File: config.mk
export PLATFORM = ihp-sg13g2
export DESIGN_NAME = gpio_cond
export DESIGN_NICKNAME = d
export VERILOG_FILES = /design/src/rtl/gpio_cond_pkg.sv /design/src/rtl/gpio_debounce_ch.sv /design/src/rtl/gpio_cond.sv
export SDC_FILE = /design/constraint.sdc
export NUM_CORES = 1
export LEC_CHECK = 0
export ABC_CLOCK_PERIOD_IN_PS = 9100
export BUFFER_PORTS_ARGS = -buffer_cell sg13g2_buf_2
export CORE_MARGIN = 20
export CORE_UTILIZATION = 44
export DETAILED_ROUTE_END_ITERATION = 16
export PLACE_DENSITY = 0.65
export SKIP_CTS_REPAIR_TIMING = 1
export SYNTH_ARGS = -nofsm -noshare
export SYNTH_HDL_FRONTEND = slang
export SYNTH_SLANG_ARGS = --single-unit
File: constraint.sdc
create_clock -name clk_i -period 9.1 [get_ports clk_i]
set_clock_uncertainty 0.1 [all_clocks]
set_input_delay 2.275 -clock clk_i [delete_from_list [all_inputs] [get_ports clk_i]]
set_output_delay 2.275 -clock clk_i [all_outputs]
set_load 0.05 [all_outputs]
File: src/rtl/gpio_cond_pkg.sv
// Shared types and helpers for the gpio_cond input-conditioning block.
// Holds the per-channel IRQ edge-select encoding and the debounce counter width helper.
package gpio_cond_pkg;

    typedef enum logic [1:0] {
        IRQ_OFF  = 2'b00,
        IRQ_RISE = 2'b01,
        IRQ_FALL = 2'b10,
        IRQ_BOTH = 2'b11
    } irq_mode_t;

    // Counter must be able to represent DEBOUNCE_CYCLES itself.
    function automatic int cnt_width(input int cycles);
        return $clog2(cycles + 1);
    endfunction

endpackage

File: src/rtl/gpio_debounce_ch.sv
// One GPIO channel: synchroniser chain, debounce counter and registered
// level / rise / fall outputs.
module gpio_debounce_ch
    import gpio_cond_pkg::*;
#(
    parameter int SYNC_STAGES     = 2,
    parameter int DEBOUNCE_CYCLES = 1000000
) (
    input  logic clk_i,
    input  logic arst_i,
    input  logic raw_i,
    output logic level_o,
    output logic rise_o,
    output logic fall_o
);

    localparam int CW = cnt_width(DEBOUNCE_CYCLES);
    localparam logic [CW-1:0] CNT_LAST = CW'(DEBOUNCE_CYCLES - 1);

    logic [SYNC_STAGES-1:0] sync_q, sync_d;
    logic [CW-1:0]          cnt_q, cnt_d;
    logic                   level_q, level_d;
    logic                   rise_q, rise_d;
    logic                   fall_q, fall_d;
    logic                   s;

    assign sync_d = {sync_q[SYNC_STAGES-2:0], raw_i};
    assign s      = sync_q[SYNC_STAGES-1];

    always_comb begin
        cnt_d   = '0;
        level_d = level_q;
        rise_d  = 1'b0;
        fall_d  = 1'b0;
        if (s != level_q) begin
            // Accept on the cycle the count would reach DEBOUNCE_CYCLES.
            if (cnt_q == CNT_LAST) begin
                level_d = s;
                rise_d  = s;
                fall_d  = ~s;
            end else begin
                cnt_d = cnt_q + 1'b1;
            end
        end
    end

    always_ff @(posedge clk_i or posedge arst_i) begin
        if (arst_i) begin
            sync_q  <= '0;
            cnt_q   <= '0;
            level_q <= 1'b0;
            rise_q  <= 1'b0;
            fall_q  <= 1'b0;
        end else begin
            sync_q  <= sync_d;
            cnt_q   <= cnt_d;
            level_q <= level_d;
            rise_q  <= rise_d;
            fall_q  <= fall_d;
        end
    end

    assign level_o = level_q;
    assign rise_o  = rise_q;
    assign fall_o  = fall_q;

endmodule

File: src/rtl/gpio_cond.sv
// NCH-channel GPIO conditioner: per-channel sync/debounce/edge detect, plus
// sticky pending bits and an IRQ line when GPIO_COND_IRQ_EN is defined.
module gpio_cond
    import gpio_cond_pkg::*;
#(
    parameter int NCH             = 16,
    parameter int SYNC_STAGES     = 2,
    parameter int DEBOUNCE_CYCLES = 1000000
) (
    input  logic             clk_i,
    input  logic             arst_i,
    input  logic [NCH-1:0]   raw_i,
    output logic [NCH-1:0]   level_o,
    output logic [NCH-1:0]   rise_o,
    output logic [NCH-1:0]   fall_o,
    input  logic [2*NCH-1:0] irq_mode_i,
    input  logic [NCH-1:0]   pend_clr_i,
    output logic [NCH-1:0]   pend_o,
    output logic             irq_o
);

    genvar gi;

    generate
        for (gi = 0; gi < NCH; gi++) begin : g_ch
            gpio_debounce_ch #(
                .SYNC_STAGES     (SYNC_STAGES),
                .DEBOUNCE_CYCLES (DEBOUNCE_CYCLES)
            ) u_ch (
                .clk_i   (clk_i),
                .arst_i  (arst_i),
                .raw_i   (raw_i[gi]),
                .level_o (level_o[gi]),
                .rise_o  (rise_o[gi]),
                .fall_o  (fall_o[gi])
            );
        end
    endgenerate

`ifdef GPIO_COND_IRQ_EN
    logic [NCH-1:0] pend_q, pend_d, pend_set;

    generate
        for (gi = 0; gi < NCH; gi++) begin : g_pend
            irq_mode_t mode;
            assign mode = irq_mode_t'(irq_mode_i[2*gi+1 -: 2]);
            assign pend_set[gi] =
                (rise_o[gi] && (mode == IRQ_RISE || mode == IRQ_BOTH)) ||
                (fall_o[gi] && (mode == IRQ_FALL || mode == IRQ_BOTH));
        end
    endgenerate

    // A new event in the same cycle as a clear strobe keeps the bit set.
    always_comb begin
        pend_d = (pend_q & ~pend_clr_i) | pend_set;
    end

    always_ff @(posedge clk_i or posedge arst_i) begin
        if (arst_i) begin
            pend_q <= '0;
        end else begin
            pend_q <= pend_d;
        end
    end

    assign pend_o = pend_q;
    assign irq_o  = |pend_q;
`else
    logic unused_irq_inputs;
    assign unused_irq_inputs = ^{irq_mode_i, pend_clr_i};

    assign pend_o = '0;
    assign irq_o  = 1'b0;
`endif

endmodule

Word level (Yosys, flattened, before mapping)
Cells that the tools add are included.

Bitwise gates (word level): 16. Multiplexer cells: 96. Shift-type cells: 0. Div/mod/pow operators: 0. Multipliers: 0. $add $sub $neg: 16. Magnitude comparators: 0. Reductions and logical operators: 16. Eq/ne operators: 32.

Operator list (number): $mux 20 (32); $add 20x1->20 const B (16); $eq 20x20->1 const B (16); $mux 1 (64); $reduce_and 2->1 (16); $ne 1x1->1 (16); $not 1->1 (16).

Memories kept: 0. Input port bits: 66. Latch bits: 0. Register bits after elaboration: 400. Memory bits (read-only): 0. Output and inout bits: 65. Memory bits (writable): 0. Logic and storage cells: 256.

Logic depth before layout (Yosys ltp)
Gate-level depths: netlist of the first run.

Depth in word-level cells: 3. Depth in mapped cells: 8. Depth with buffers taken out: 4.

By module
Synthesis of the first run repeated with hierarchy kept, for this count alone.

Cells, all modules: 1890. Area total of the unflattened synthesis: 34705.8 µm².

Modules (own cells, without submodules): gpio_debounce_ch (seq. area each 1224.7 µm², area an instance 2161.0 µm², cells each 117, instances 16); gpio_cond (seq. area each 0.0 µm², area an instance 130.6 µm², cells each 18, instances 1).

Worst setup path after synthesis of the first run
OpenSTA, ideal clock, no wires.

Kind: reg2out. Start point: reg g_ch[12].u_ch.level_q. End point: out level_o[12]. Cell stages (with the launch flop): 2. Buffers on the path: 1. Slack: 6.345 ns. Arrival: 0.380 ns. Required time: 6.725 ns. Path through: dfrbpq_1 buf_1.

RTL lines: from (decl) (RTL line gpio_debounce_ch.sv:22) `logic level_q, level_d;`; from (signal assigned) (RTL line gpio_debounce_ch.sv:57) `level_q <= level_d;`; to (decl) (RTL line gpio_cond.sv:13) `output logic [NCH-1:0] level_o,`.

No word-level cell between the ends.

==> flow_summary.ini, run 1 <==
[status]
status = complete, no violations

[detailed_routing]
dr_wl_metal4_um = 495
wl_metal2_mm = 27.7
wl_mm = 50.0
viasPerCell = 6.56
num_vias = 13694
drt_iter0_markers = 591
wl_per_cell_um = 24.0
routed-wl-metal3_mm = 21.8
drc = 0
postRouteAntennaNets = 0
first_pass_iters = 5

[critical_path]
cp_top_family = buffers and inverters
crit_top_cell = buf_1
cp_slowest_cell = buf_1
rr_worst_depth = 5
cp-end-kind = asynchronous set/reset pin
r2r_end = g_ch[7].u_ch.cnt_q[19]$_DFF_PP0_
cp.required_ns = 9.10
worstSetupStartpointType = primary input
reg2reg_from = g_ch[7].u_ch.cnt_q[0]$_DFF_PP0_
r2r_slack_ns = 7.47
crit_fanout = 8
path_cells = buf_2 -> inv_2 -> buf_1 -> buf_1 -> buf_1 -> buf_1 -> buf_1 -> buf_1 -> buf_1 -> buf_1
critPathMaxStageDelay_ns = 0.25
worstPathArrival_ns = 4.12
cp_num_buf_inv = 10
crit_type = in -> async

[pwr]
combPwrFrac = 0.017
clockPowerShare = 0.384
intPower_uw = 3460
p_seq_frac = 0.599
ir_drop_v = 0.00107
leakage_uw = 3.13
fin_total_pwr_uw = 4040
p_per_area_nw_per_um2 = 104
power_switching_share = 0.143
switchingPower_uw = 578

[synthesis]
postSynthAreaPerCell_sq_um = 17.1
ys_seq_area_frac = 0.515
synth_cell_types = 34
synthFlopType = dfrbpq_1
synth-seq-cells = 400
synthCells = 2224
yosysWarnings = 1
syn_area_sq_um = 38000

[clock_network]
cts_buffers = 59
cts-root-buf = buf_16
cts_buffer_depth = 3
cts_tree = built
htree_levels = 3
cts.clk_slew.worst_paths_ns = 0.03
cts.sinks = 400
clkLatencyLatePin_ns = 0.28

[cells_and_area]
area_growth_pct = 2.02
fill_cells = 4837
drive_gt1_frac = 0.0704
final_cell_mix = 400 x dfrbpq_1, 231 x nor2_1, 148 x xnor2_1
num_antenna_cells = 0
fin_nets = 2149
multi_input_area_sq_um = 14100
utilization = 0.454
regArea_sq_um = 19600
final_common_cell = dfrbpq_1

[die]
die_h_um = 334
dieWidth_um = 334
fp.dieArea_sq_um = 112000
n_tap_cell = 0
design.core.area_sq_um = 85500
rows = 77
ios = 131
start_util = 0.445

[sta]
finalMaxSlewViolations = 0
fanout_violations = 0
period_minus_slack_ns = 4.11
tightest_slew_ns = 0.507
worst_slack_ns = 4.99
rsz0062_at_grt = no
fin_crit_sh = 0.452
hold_violations = 0
slew_headroom = 0.798
fin_setup_tns_ns = 0
report.final.setup_viol = 0
fmax_ghz = 0.243

[global_route]
grt_pass1_wl_mm = 83.6
grt_overflow = 0
grt_max_degree = 9
track_usage = 0.0581
grt_pass1_vias = 14013
antenna_found_initial = 0

[job]
maxCapViolCount = 0

[worst_hold_path]
hold_end = g_ch[0].u_ch.sync_q[1]$_DFF_PP0_
holdPathStages = 0
holdCritStartpoint = g_ch[0].u_ch.sync_q[0]$_DFF_PP0_
hp-class = reg -> reg

[place]
dp_slack_ns = 4.61
dp_hpwl_mm = 35.9
gp_congestion = 0.488
io_buffers = 65
worst register-to-register path, delay by kind of cell (launching register included):
family / cells / stage delay, ns
and+or+nand+nor: 3 / 0.71
DFF: 1 / 0.23
muxes: 1 / 0.22
buffers and inverters: 1 / 0.21
power groups by stage:
stage	clock network, uW	logic (uW)	registers [uW]
2_1_floorplan	0	74.6	2450
3_3_place_gp	0	68.6	2440
3_5_place_dp	0	70.6	2440
4_1_cts	1580	71.1	2420
5_1_grt	1640	78.5	2420
6_report	1550	69.6	2420
cell usage after synthesis, types with 26 or more instances:
cell type	instances	area, sq um
xor2_1	70	1020
xnor2_1	148	2150
and4_1	40	581
nand2_1	85	617
nand3_1	72	653
or4_1	26	377
o21ai_1	68	617
mux2_1	29	526
inv_1	107	582
nor4_1	74	806
a21oi_1	56	508
nor2_1	231	1680
and2_1	26	236
buf_1	228	1650
a221oi_1	30	435
buf_2	117	1060
nand4_1	91	991
or3_1	56	711
nor3_1	102	925
dfrbpq_1	400	19600
buf_4	45	653
sequential cells by signal (all words and copies together) (netlist names):
register / flops
g_ch.u_ch.rise_o: 16
g_ch.u_ch.fall_o: 16
g_ch.u_ch.sync_q: 32
g_ch.u_ch.cnt_q: 320
g_ch.u_ch.level_o: 16
metrics by stage:
stage          cells  hold WS (ns)  cell area [sq um]
2_1_floorplan   2240        0.0836              38100
3_3_place_gp    2022        0.0844              35900
3_5_place_dp    2022        0.0842              35900
4_1_cts         2087        0.0917              38800
5_1_grt         2087        0.0950              38800
6_report        2087        0.0912              38800
metal layers:
metal | vias to the layer above | part of all wire | track usage
Metal3 | 136 | 0.44 | 0.0930
Metal2 | 6241 | 0.55 | 0.144
Metal4 | 0 | 0.0099 | 0
Metal1 | 7317 | - | -
Metal5 | - | 0 | 0
kinds of logic (layout without fill, tap and decap cells):
family	count (synthesis)	in the layout	share of synthesized area
other	1	17	0.000191
AO/OA/AOI/OAI	163	163	0.0440
multiplexers	29	29	0.0138
flip-flops	400	400	0.515
XOR/XNOR	218	218	0.0832
buffers and inverters	511	358	0.114
AND/OR/NAND/NOR	902	902	0.229
how the worst max path moves through the flow:
stage,cells after the start,slack [ns],startpoint,to
after floorplan,1,3.13,arst_i,g_ch[0].u_ch.cnt_q[0]$_DFF_PP0_
after global placement,10,4.65,arst_i,g_ch[0].u_ch.fall_o$_DFF_PP0_
after detailed placement,10,4.61,arst_i,g_ch[11].u_ch.cnt_q[16]$_DFF_PP0_
after CTS,10,4.93,arst_i,g_ch[11].u_ch.cnt_q[17]$_DFF_PP0_
after global routing,10,4.81,arst_i,g_ch[11].u_ch.cnt_q[18]$_DFF_PP0_
final,10,4.99,arst_i,g_ch[0].u_ch.rise_o$_DFF_PP0_
final cells by class:
cell class | instances | area share
clock buffers | 65 | 0.0760
inverters | 107 | 0.0151
multi-input cells | 1312 | 0.363
flip-flops and latches | 400 | 0.505
tie cells | 17 | 0.00318
repair buffers | 186 | 0.0378
Note: power is estimated with default switching activity, not from simulation.
==> inputs of run 2 (changes only) <==
--- a/config.mk
+++ b/config.mk
@@ -5,12 +5,12 @@
 export SDC_FILE = /design/constraint.sdc
 export NUM_CORES = 1
 export LEC_CHECK = 0
-export ABC_CLOCK_PERIOD_IN_PS = 9100
+export ABC_CLOCK_PERIOD_IN_PS = 4000
 export BUFFER_PORTS_ARGS = -buffer_cell sg13g2_buf_2
 export CORE_MARGIN = 20
 export CORE_UTILIZATION = 44
 export DETAILED_ROUTE_END_ITERATION = 16
-export PLACE_DENSITY = 0.65
+export PLACE_DENSITY = 0.62
 export SKIP_CTS_REPAIR_TIMING = 1
 export SYNTH_ARGS = -nofsm -noshare
 export SYNTH_HDL_FRONTEND = slang
==> constraint.sdc (replaced) <==
create_clock -name clk_i -period 4 [get_ports clk_i]
set_clock_uncertainty 0.1 [all_clocks]
set_input_delay 1 -clock clk_i [delete_from_list [all_inputs] [get_ports clk_i]]
set_output_delay 1 -clock clk_i [all_outputs]
set_load 0.05 [all_outputs]
==> run 2 against run 1 <==
Compared with the run above: worst setup slack lost 3.1 ns; via count shrank 0.10%; flip-flop and latch count is the same; first-iteration DRC count shrank 8.5%; critical endpoint is now g_ch[12].u_ch.fall_o$_DFF_PP0_; largest cell class unchanged.
==> flow_summary.ini, run 2 (same netlist as run 1, synthesis figures left out) <==
[status]
status = complete, no violations

[detailed_routing]
postRouteAntennaNets = 0
wl_mm = 50.7
num_vias = 13680
drt_iter0_markers = 541
wl_metal2_mm = 28.0
drc = 0
dr_wl_metal4_um = 557
wl_per_cell_um = 24.3
first_pass_iters = 5
viasPerCell = 6.55
routed-wl-metal3_mm = 22.1

[place]
dp_hpwl_mm = 36.5
gp_congestion = 0.494
io_buffers = 65

[critical_path]
worstSetupStartpointType = primary input
cp.required_ns = 4.02
crit_end = g_ch[12].u_ch.fall_o$_DFF_PP0_
crit_fanout = 8
worstPathArrival_ns = 2.12
reg2reg_from = g_ch[8].u_ch.cnt_q[0]$_DFF_PP0_
rr_worst_depth = 4
r2r_slack_ns = 2.37
crit_type = in -> async
r2r_end = g_ch[8].u_ch.level_o$_DFFE_PP0P_
cp-end-kind = asynchronous set/reset pin
worstSetupStartpoint = arst_i

[clock_network]
cts-root-buf = buf_16
cts.sinks = 400
cts_buffers = 59
cts.clk_slew.worst_paths_ns = 0.02
clkLatencyLatePin_ns = 0.28
htree_levels = 3
cts_tree = built
cts_buffer_depth = 3

[sta]
period_minus_slack_ns = 2.10
rsz0062_at_grt = no
slew_headroom = 0.770
fin_setup_tns_ns = 0
fin_crit_sh = 0.525
finalMaxSlewViolations = 0
hold_violations = 0
fanout_violations = 0
report.final.setup_viol = 0
tightest_slew_ns = 0.577
fmax_ghz = 0.476

[die]
n_tap_cell = 0
rows = 77
die_h_um = 334
fp.dieArea_sq_um = 112000
dieWidth_um = 334
start_util = 0.445
ios = 131
design.core.area_sq_um = 85500

[cells_and_area]
final_common_cell = dfrbpq_1
num_antenna_cells = 0
final_cell_mix = 400 x dfrbpq_1, 231 x nor2_1, 148 x xnor2_1
fin_nets = 2149
top_register = g_ch.u_ch.cnt_q
area_growth_pct = 2.04
largest_register_ff_count = 320
reg_top3 = g_ch.u_ch.cnt_q: 320 flops, g_ch.u_ch.sync_q: 32 flops
drive_gt1_frac = 0.0709

[pwr]
fin_total_pwr_uw = 9180
leakage_uw = 3.12
p_per_area_nw_per_um2 = 237
ir_drop_v = 0.00581

[worst_hold_path]
hp-class = reg -> reg

[global_route]
grtUsagemetal2 = 0.145
grt_max_degree = 9
gr-usage-metal4 = 0
antenna_found_initial = 0
grt_pass1_vias = 14010
groute.layer.metal3.usage = 0.0953
grt_overflow = 0
grt_pass1_wl_mm = 84.4
busiest_layer = Metal2
track_usage = 0.0589

[job]
maxCapViolCount = 0
[run 2: cell types whose count changed in the layout (fill, tap and decap cells not counted)]
cell / before / now
buf_1: 121 / 120
inv_4: 0 / 1
inv_2: 1 / 0
buf_2: 65 / 66
[run 2: how the worst min path moves through the flow]
stage / endpoint / slack (ns) / depth (start not counted) / start
final: g_ch[3].u_ch.sync_q[1]$_DFF_PP0_ / 0.09 / 0 / g_ch[3].u_ch.sync_q[0]$_DFF_PP0_
after global routing: g_ch[3].u_ch.sync_q[1]$_DFF_PP0_ / 0.09 / 0 / g_ch[3].u_ch.sync_q[0]$_DFF_PP0_
after CTS: g_ch[3].u_ch.sync_q[1]$_DFF_PP0_ / 0.09 / 0 / g_ch[3].u_ch.sync_q[0]$_DFF_PP0_
after detailed placement: g_ch[0].u_ch.sync_q[1]$_DFF_PP0_ / 0.08 / 0 / g_ch[0].u_ch.sync_q[0]$_DFF_PP0_
after global placement: g_ch[7].u_ch.sync_q[1]$_DFF_PP0_ / 0.08 / 0 / g_ch[7].u_ch.sync_q[0]$_DFF_PP0_
after floorplan: g_ch[0].u_ch.sync_q[1]$_DFF_PP0_ / 0.08 / 0 / g_ch[0].u_ch.sync_q[0]$_DFF_PP0_
[run 2: area by class of cell]
type                            count  area [sq um]
Tie cell                           17           123
Clock buffer                       65          2950
Timing Repair Buffer              186          1470
Sequential cell                   400         19600
Fill cell                        4916         46700
Inverter                          107           588
Multi-Input combinational cell   1312         14100
[run 2: per-stage QoR]
stage | util | cell area [sq um] | cells | hold WS (ns) | worst slack [ns]
finish | 0.454 | 38800 | 2087 | 0.0909 | 1.90
global route | 0.454 | 38800 | 2087 | 0.0891 | 1.85
CTS | 0.454 | 38800 | 2087 | 0.0896 | 1.93
detailed placement | 0.419 | 35900 | 2022 | 0.0842 | 1.59
global placement | 0.419 | 35900 | 2022 | 0.0840 | 1.60
floorplan | - | 38200 | 2240 | 0.0836 | 0.965
[run 2: critical path: stages]
cell   delay [ns]
buf_2        0.07
inv_4        0.06
buf_1        0.16
buf_2        0.17
buf_1        0.19
buf_1        0.24
buf_1        0.22
[run 2: layer usage]
layer,up-vias,share of wire
Metal3,132,0.44
Metal2,6228,0.55
Metal4,0,0.011
Metal5,-,0
Metal1,7320,-
[run 2: report_power, final]
part	internal, uW	switching (uW)
sequential	5470	36.2
clock	2360	1160
combinational	44.4	115
total	7870	1310
==> inputs of run 3 (changes only) <==
--- a/config.mk
+++ b/config.mk
@@ -5,7 +5,7 @@
 export SDC_FILE = /design/constraint.sdc
 export NUM_CORES = 1
 export LEC_CHECK = 0
-export ABC_CLOCK_PERIOD_IN_PS = 4000
+export ABC_CLOCK_PERIOD_IN_PS = 2000
 export BUFFER_PORTS_ARGS = -buffer_cell sg13g2_buf_2
 export CORE_MARGIN = 20
 export CORE_UTILIZATION = 44
==> constraint.sdc (replaced) <==
create_clock -name clk_i -period 2 [get_ports clk_i]
set_clock_uncertainty 0.1 [all_clocks]
set_input_delay 0.5 -clock clk_i [delete_from_list [all_inputs] [get_ports clk_i]]
set_output_delay 0.5 -clock clk_i [all_outputs]
set_load 0.05 [all_outputs]
==> run 3 against run 2 <==
Compared with the run above: wire length grew 0.29%; critical path depth shrank 2; flip-flop and latch count is the same; largest power group unchanged; cell area grew 0.44%; cell count grew 0.53%; clock-buffer cell count is the same; via count grew 0.53%; clock power grew 100%; largest cell class unchanged; combinational power grew 110%.
==> flow_summary.ini, run 3 (same netlist as run 1, synthesis figures left out) <==
[status]
status = complete, no violations

[cells_and_area]
fin_nets = 2160
final_common_cell = dfrbpq_1
drive_gt1_frac = 0.0796
num_antenna_cells = 0
final_cell_mix = 400 x dfrbpq_1, 231 x nor2_1, 148 x xnor2_1
area_growth_pct = 2.49
utilization = 0.456
reg_top3 = g_ch.u_ch.cnt_q: 320 flops, g_ch.u_ch.sync_q: 32 flops
top_register = g_ch.u_ch.cnt_q
largest_register_ff_count = 320

[sta]
slew_headroom = 0.787
fin_crit_sh = 0.803
report.final.setup_viol = 0
rsz0062_at_grt = no
finalMaxSlewViolations = 0
fmax_ghz = 0.623
tightest_slew_ns = 0.533
fin_setup_tns_ns = 0
hold_violations = 0
fanout_violations = 0
period_minus_slack_ns = 1.61

[clock_network]
cts.clk_slew.worst_paths_ns = 0.02
htree_levels = 3
clkLatencyLatePin_ns = 0.28
cts_tree = built
cts-root-buf = buf_16
cts_buffer_depth = 3
cts_buffers = 59
cts.sinks = 400

[pwr]
ir_drop_v = 0.0117
power_switching_share = 0.143
leakage_uw = 3.12
combPwrFrac = 0.018
p_seq_frac = 0.599
clockPowerShare = 0.383
switchingPower_uw = 2620
p_per_area_nw_per_um2 = 471
intPower_uw = 15800

[critical_path]
rr_worst_depth = 5
worstSetupStartpointType = flop
crit_type = reg -> reg
reg2reg_from = g_ch[12].u_ch.cnt_q[0]$_DFF_PP0_
crit_fanout = 7
r2r_slack_ns = 0.39
cp-end-kind = flop
cp.required_ns = 2.05
worstPathArrival_ns = 1.65
r2r_end = g_ch[12].u_ch.cnt_q[16]$_DFF_PP0_

[detailed_routing]
wl_per_cell_um = 24.2
drc = 0
postRouteAntennaNets = 0
drt_iter0_markers = 651
wl_mm = 50.9
viasPerCell = 6.56
first_pass_iters = 5
num_vias = 13753

[worst_hold_path]
hp-class = reg -> reg
holdPathStages = 0
hold_end = g_ch[5].u_ch.sync_q[1]$_DFF_PP0_
holdCritStartpoint = g_ch[5].u_ch.sync_q[0]$_DFF_PP0_

[global_route]
grt_overflow = 0
track_usage = 0.0596
grt_max_degree = 9
antenna_found_initial = 0
grt_pass1_wl_mm = 85.5
grt_pass1_vias = 14341

[job]
maxCapViolCount = 0

[die]
ios = 131
start_util = 0.445
design.core.area_sq_um = 85500
fp.dieArea_sq_um = 112000
n_tap_cell = 0
rows = 77
dieWidth_um = 334
die_h_um = 334

[place]
io_buffers = 65
dp_hpwl_mm = 36.3
gp_congestion = 0.508
## run 3: power by group through the flow
stage / Sequential [uW] / Clock [uW] / Combinational [uW]
4_1_cts: 11000 / 7170 / 339
2_1_floorplan: 11000 / 0 / 339
6_report: 11000 / 7040 / 331
3_3_place_gp: 11100 / 0 / 331
5_1_grt: 11000 / 7450 / 375
3_5_place_dp: 11100 / 0 / 338
## run 3: how the worst max path moves through the flow
stage | from | end | slack (ns) | depth (start not counted)
after global placement | g_ch[12].u_ch.cnt_q[0]$_DFF_PP0_ | g_ch[12].u_ch.cnt_q[16]$_DFF_PP0_ | 0.43 | 5
after global routing | g_ch[12].u_ch.cnt_q[0]$_DFF_PP0_ | g_ch[12].u_ch.cnt_q[16]$_DFF_PP0_ | 0.26 | 5
after detailed placement | g_ch[12].u_ch.cnt_q[0]$_DFF_PP0_ | g_ch[12].u_ch.cnt_q[16]$_DFF_PP0_ | 0.41 | 5
after CTS | g_ch[12].u_ch.cnt_q[0]$_DFF_PP0_ | g_ch[12].u_ch.cnt_q[16]$_DFF_PP0_ | 0.41 | 5
after floorplan | arst_i | g_ch[0].u_ch.cnt_q[0]$_DFF_PP0_ | 0.31 | 1
final | g_ch[12].u_ch.cnt_q[0]$_DFF_PP0_ | g_ch[12].u_ch.cnt_q[16]$_DFF_PP0_ | 0.39 | 5
## run 3: critical path, stage by stage, from the launching register on
cell and delay, ns:
dfrbpq_1 0.23, and4_1 0.25, nand3_1 0.15, nor4_1 0.47, buf_1 0.22, a221oi_1 0.05
## run 3: area by class of cell
| class | count | area, sq um |
|---|---|---|
| sequential | 400 | 19600 |
| clock buffer | 65 | 2950 |
| multi-input combinational | 1312 | 14100 |
| fill | 4850 | 46500 |
| tie | 17 | 123 |
| timing repair buffer | 197 | 1630 |
| inverter | 107 | 595 |
## run 3: layer usage
layer,vias to the layer above,wire [um],share of wire,GRT usage
Metal3,131,23000,0.45,0.0986
Metal5,-,0,0,0
Metal4,0,521,0.010,0.000266
Metal2,6280,27300,0.54,0.144
Metal1,7342,-,-,-
## run 3: stage by stage
step	power (uW)	area (sq um)	hold WS, ns	cells	worst slack, ns
global placement	11400	36000	0.0844	2033	0.426
CTS	18500	39000	0.0911	2098	0.410
global route	18800	39000	0.0922	2098	0.264
floorplan	11400	38200	0.0836	2240	0.314
finish	18400	39000	0.0906	2098	0.395
detailed placement	11400	36000	0.0842	2033	0.409
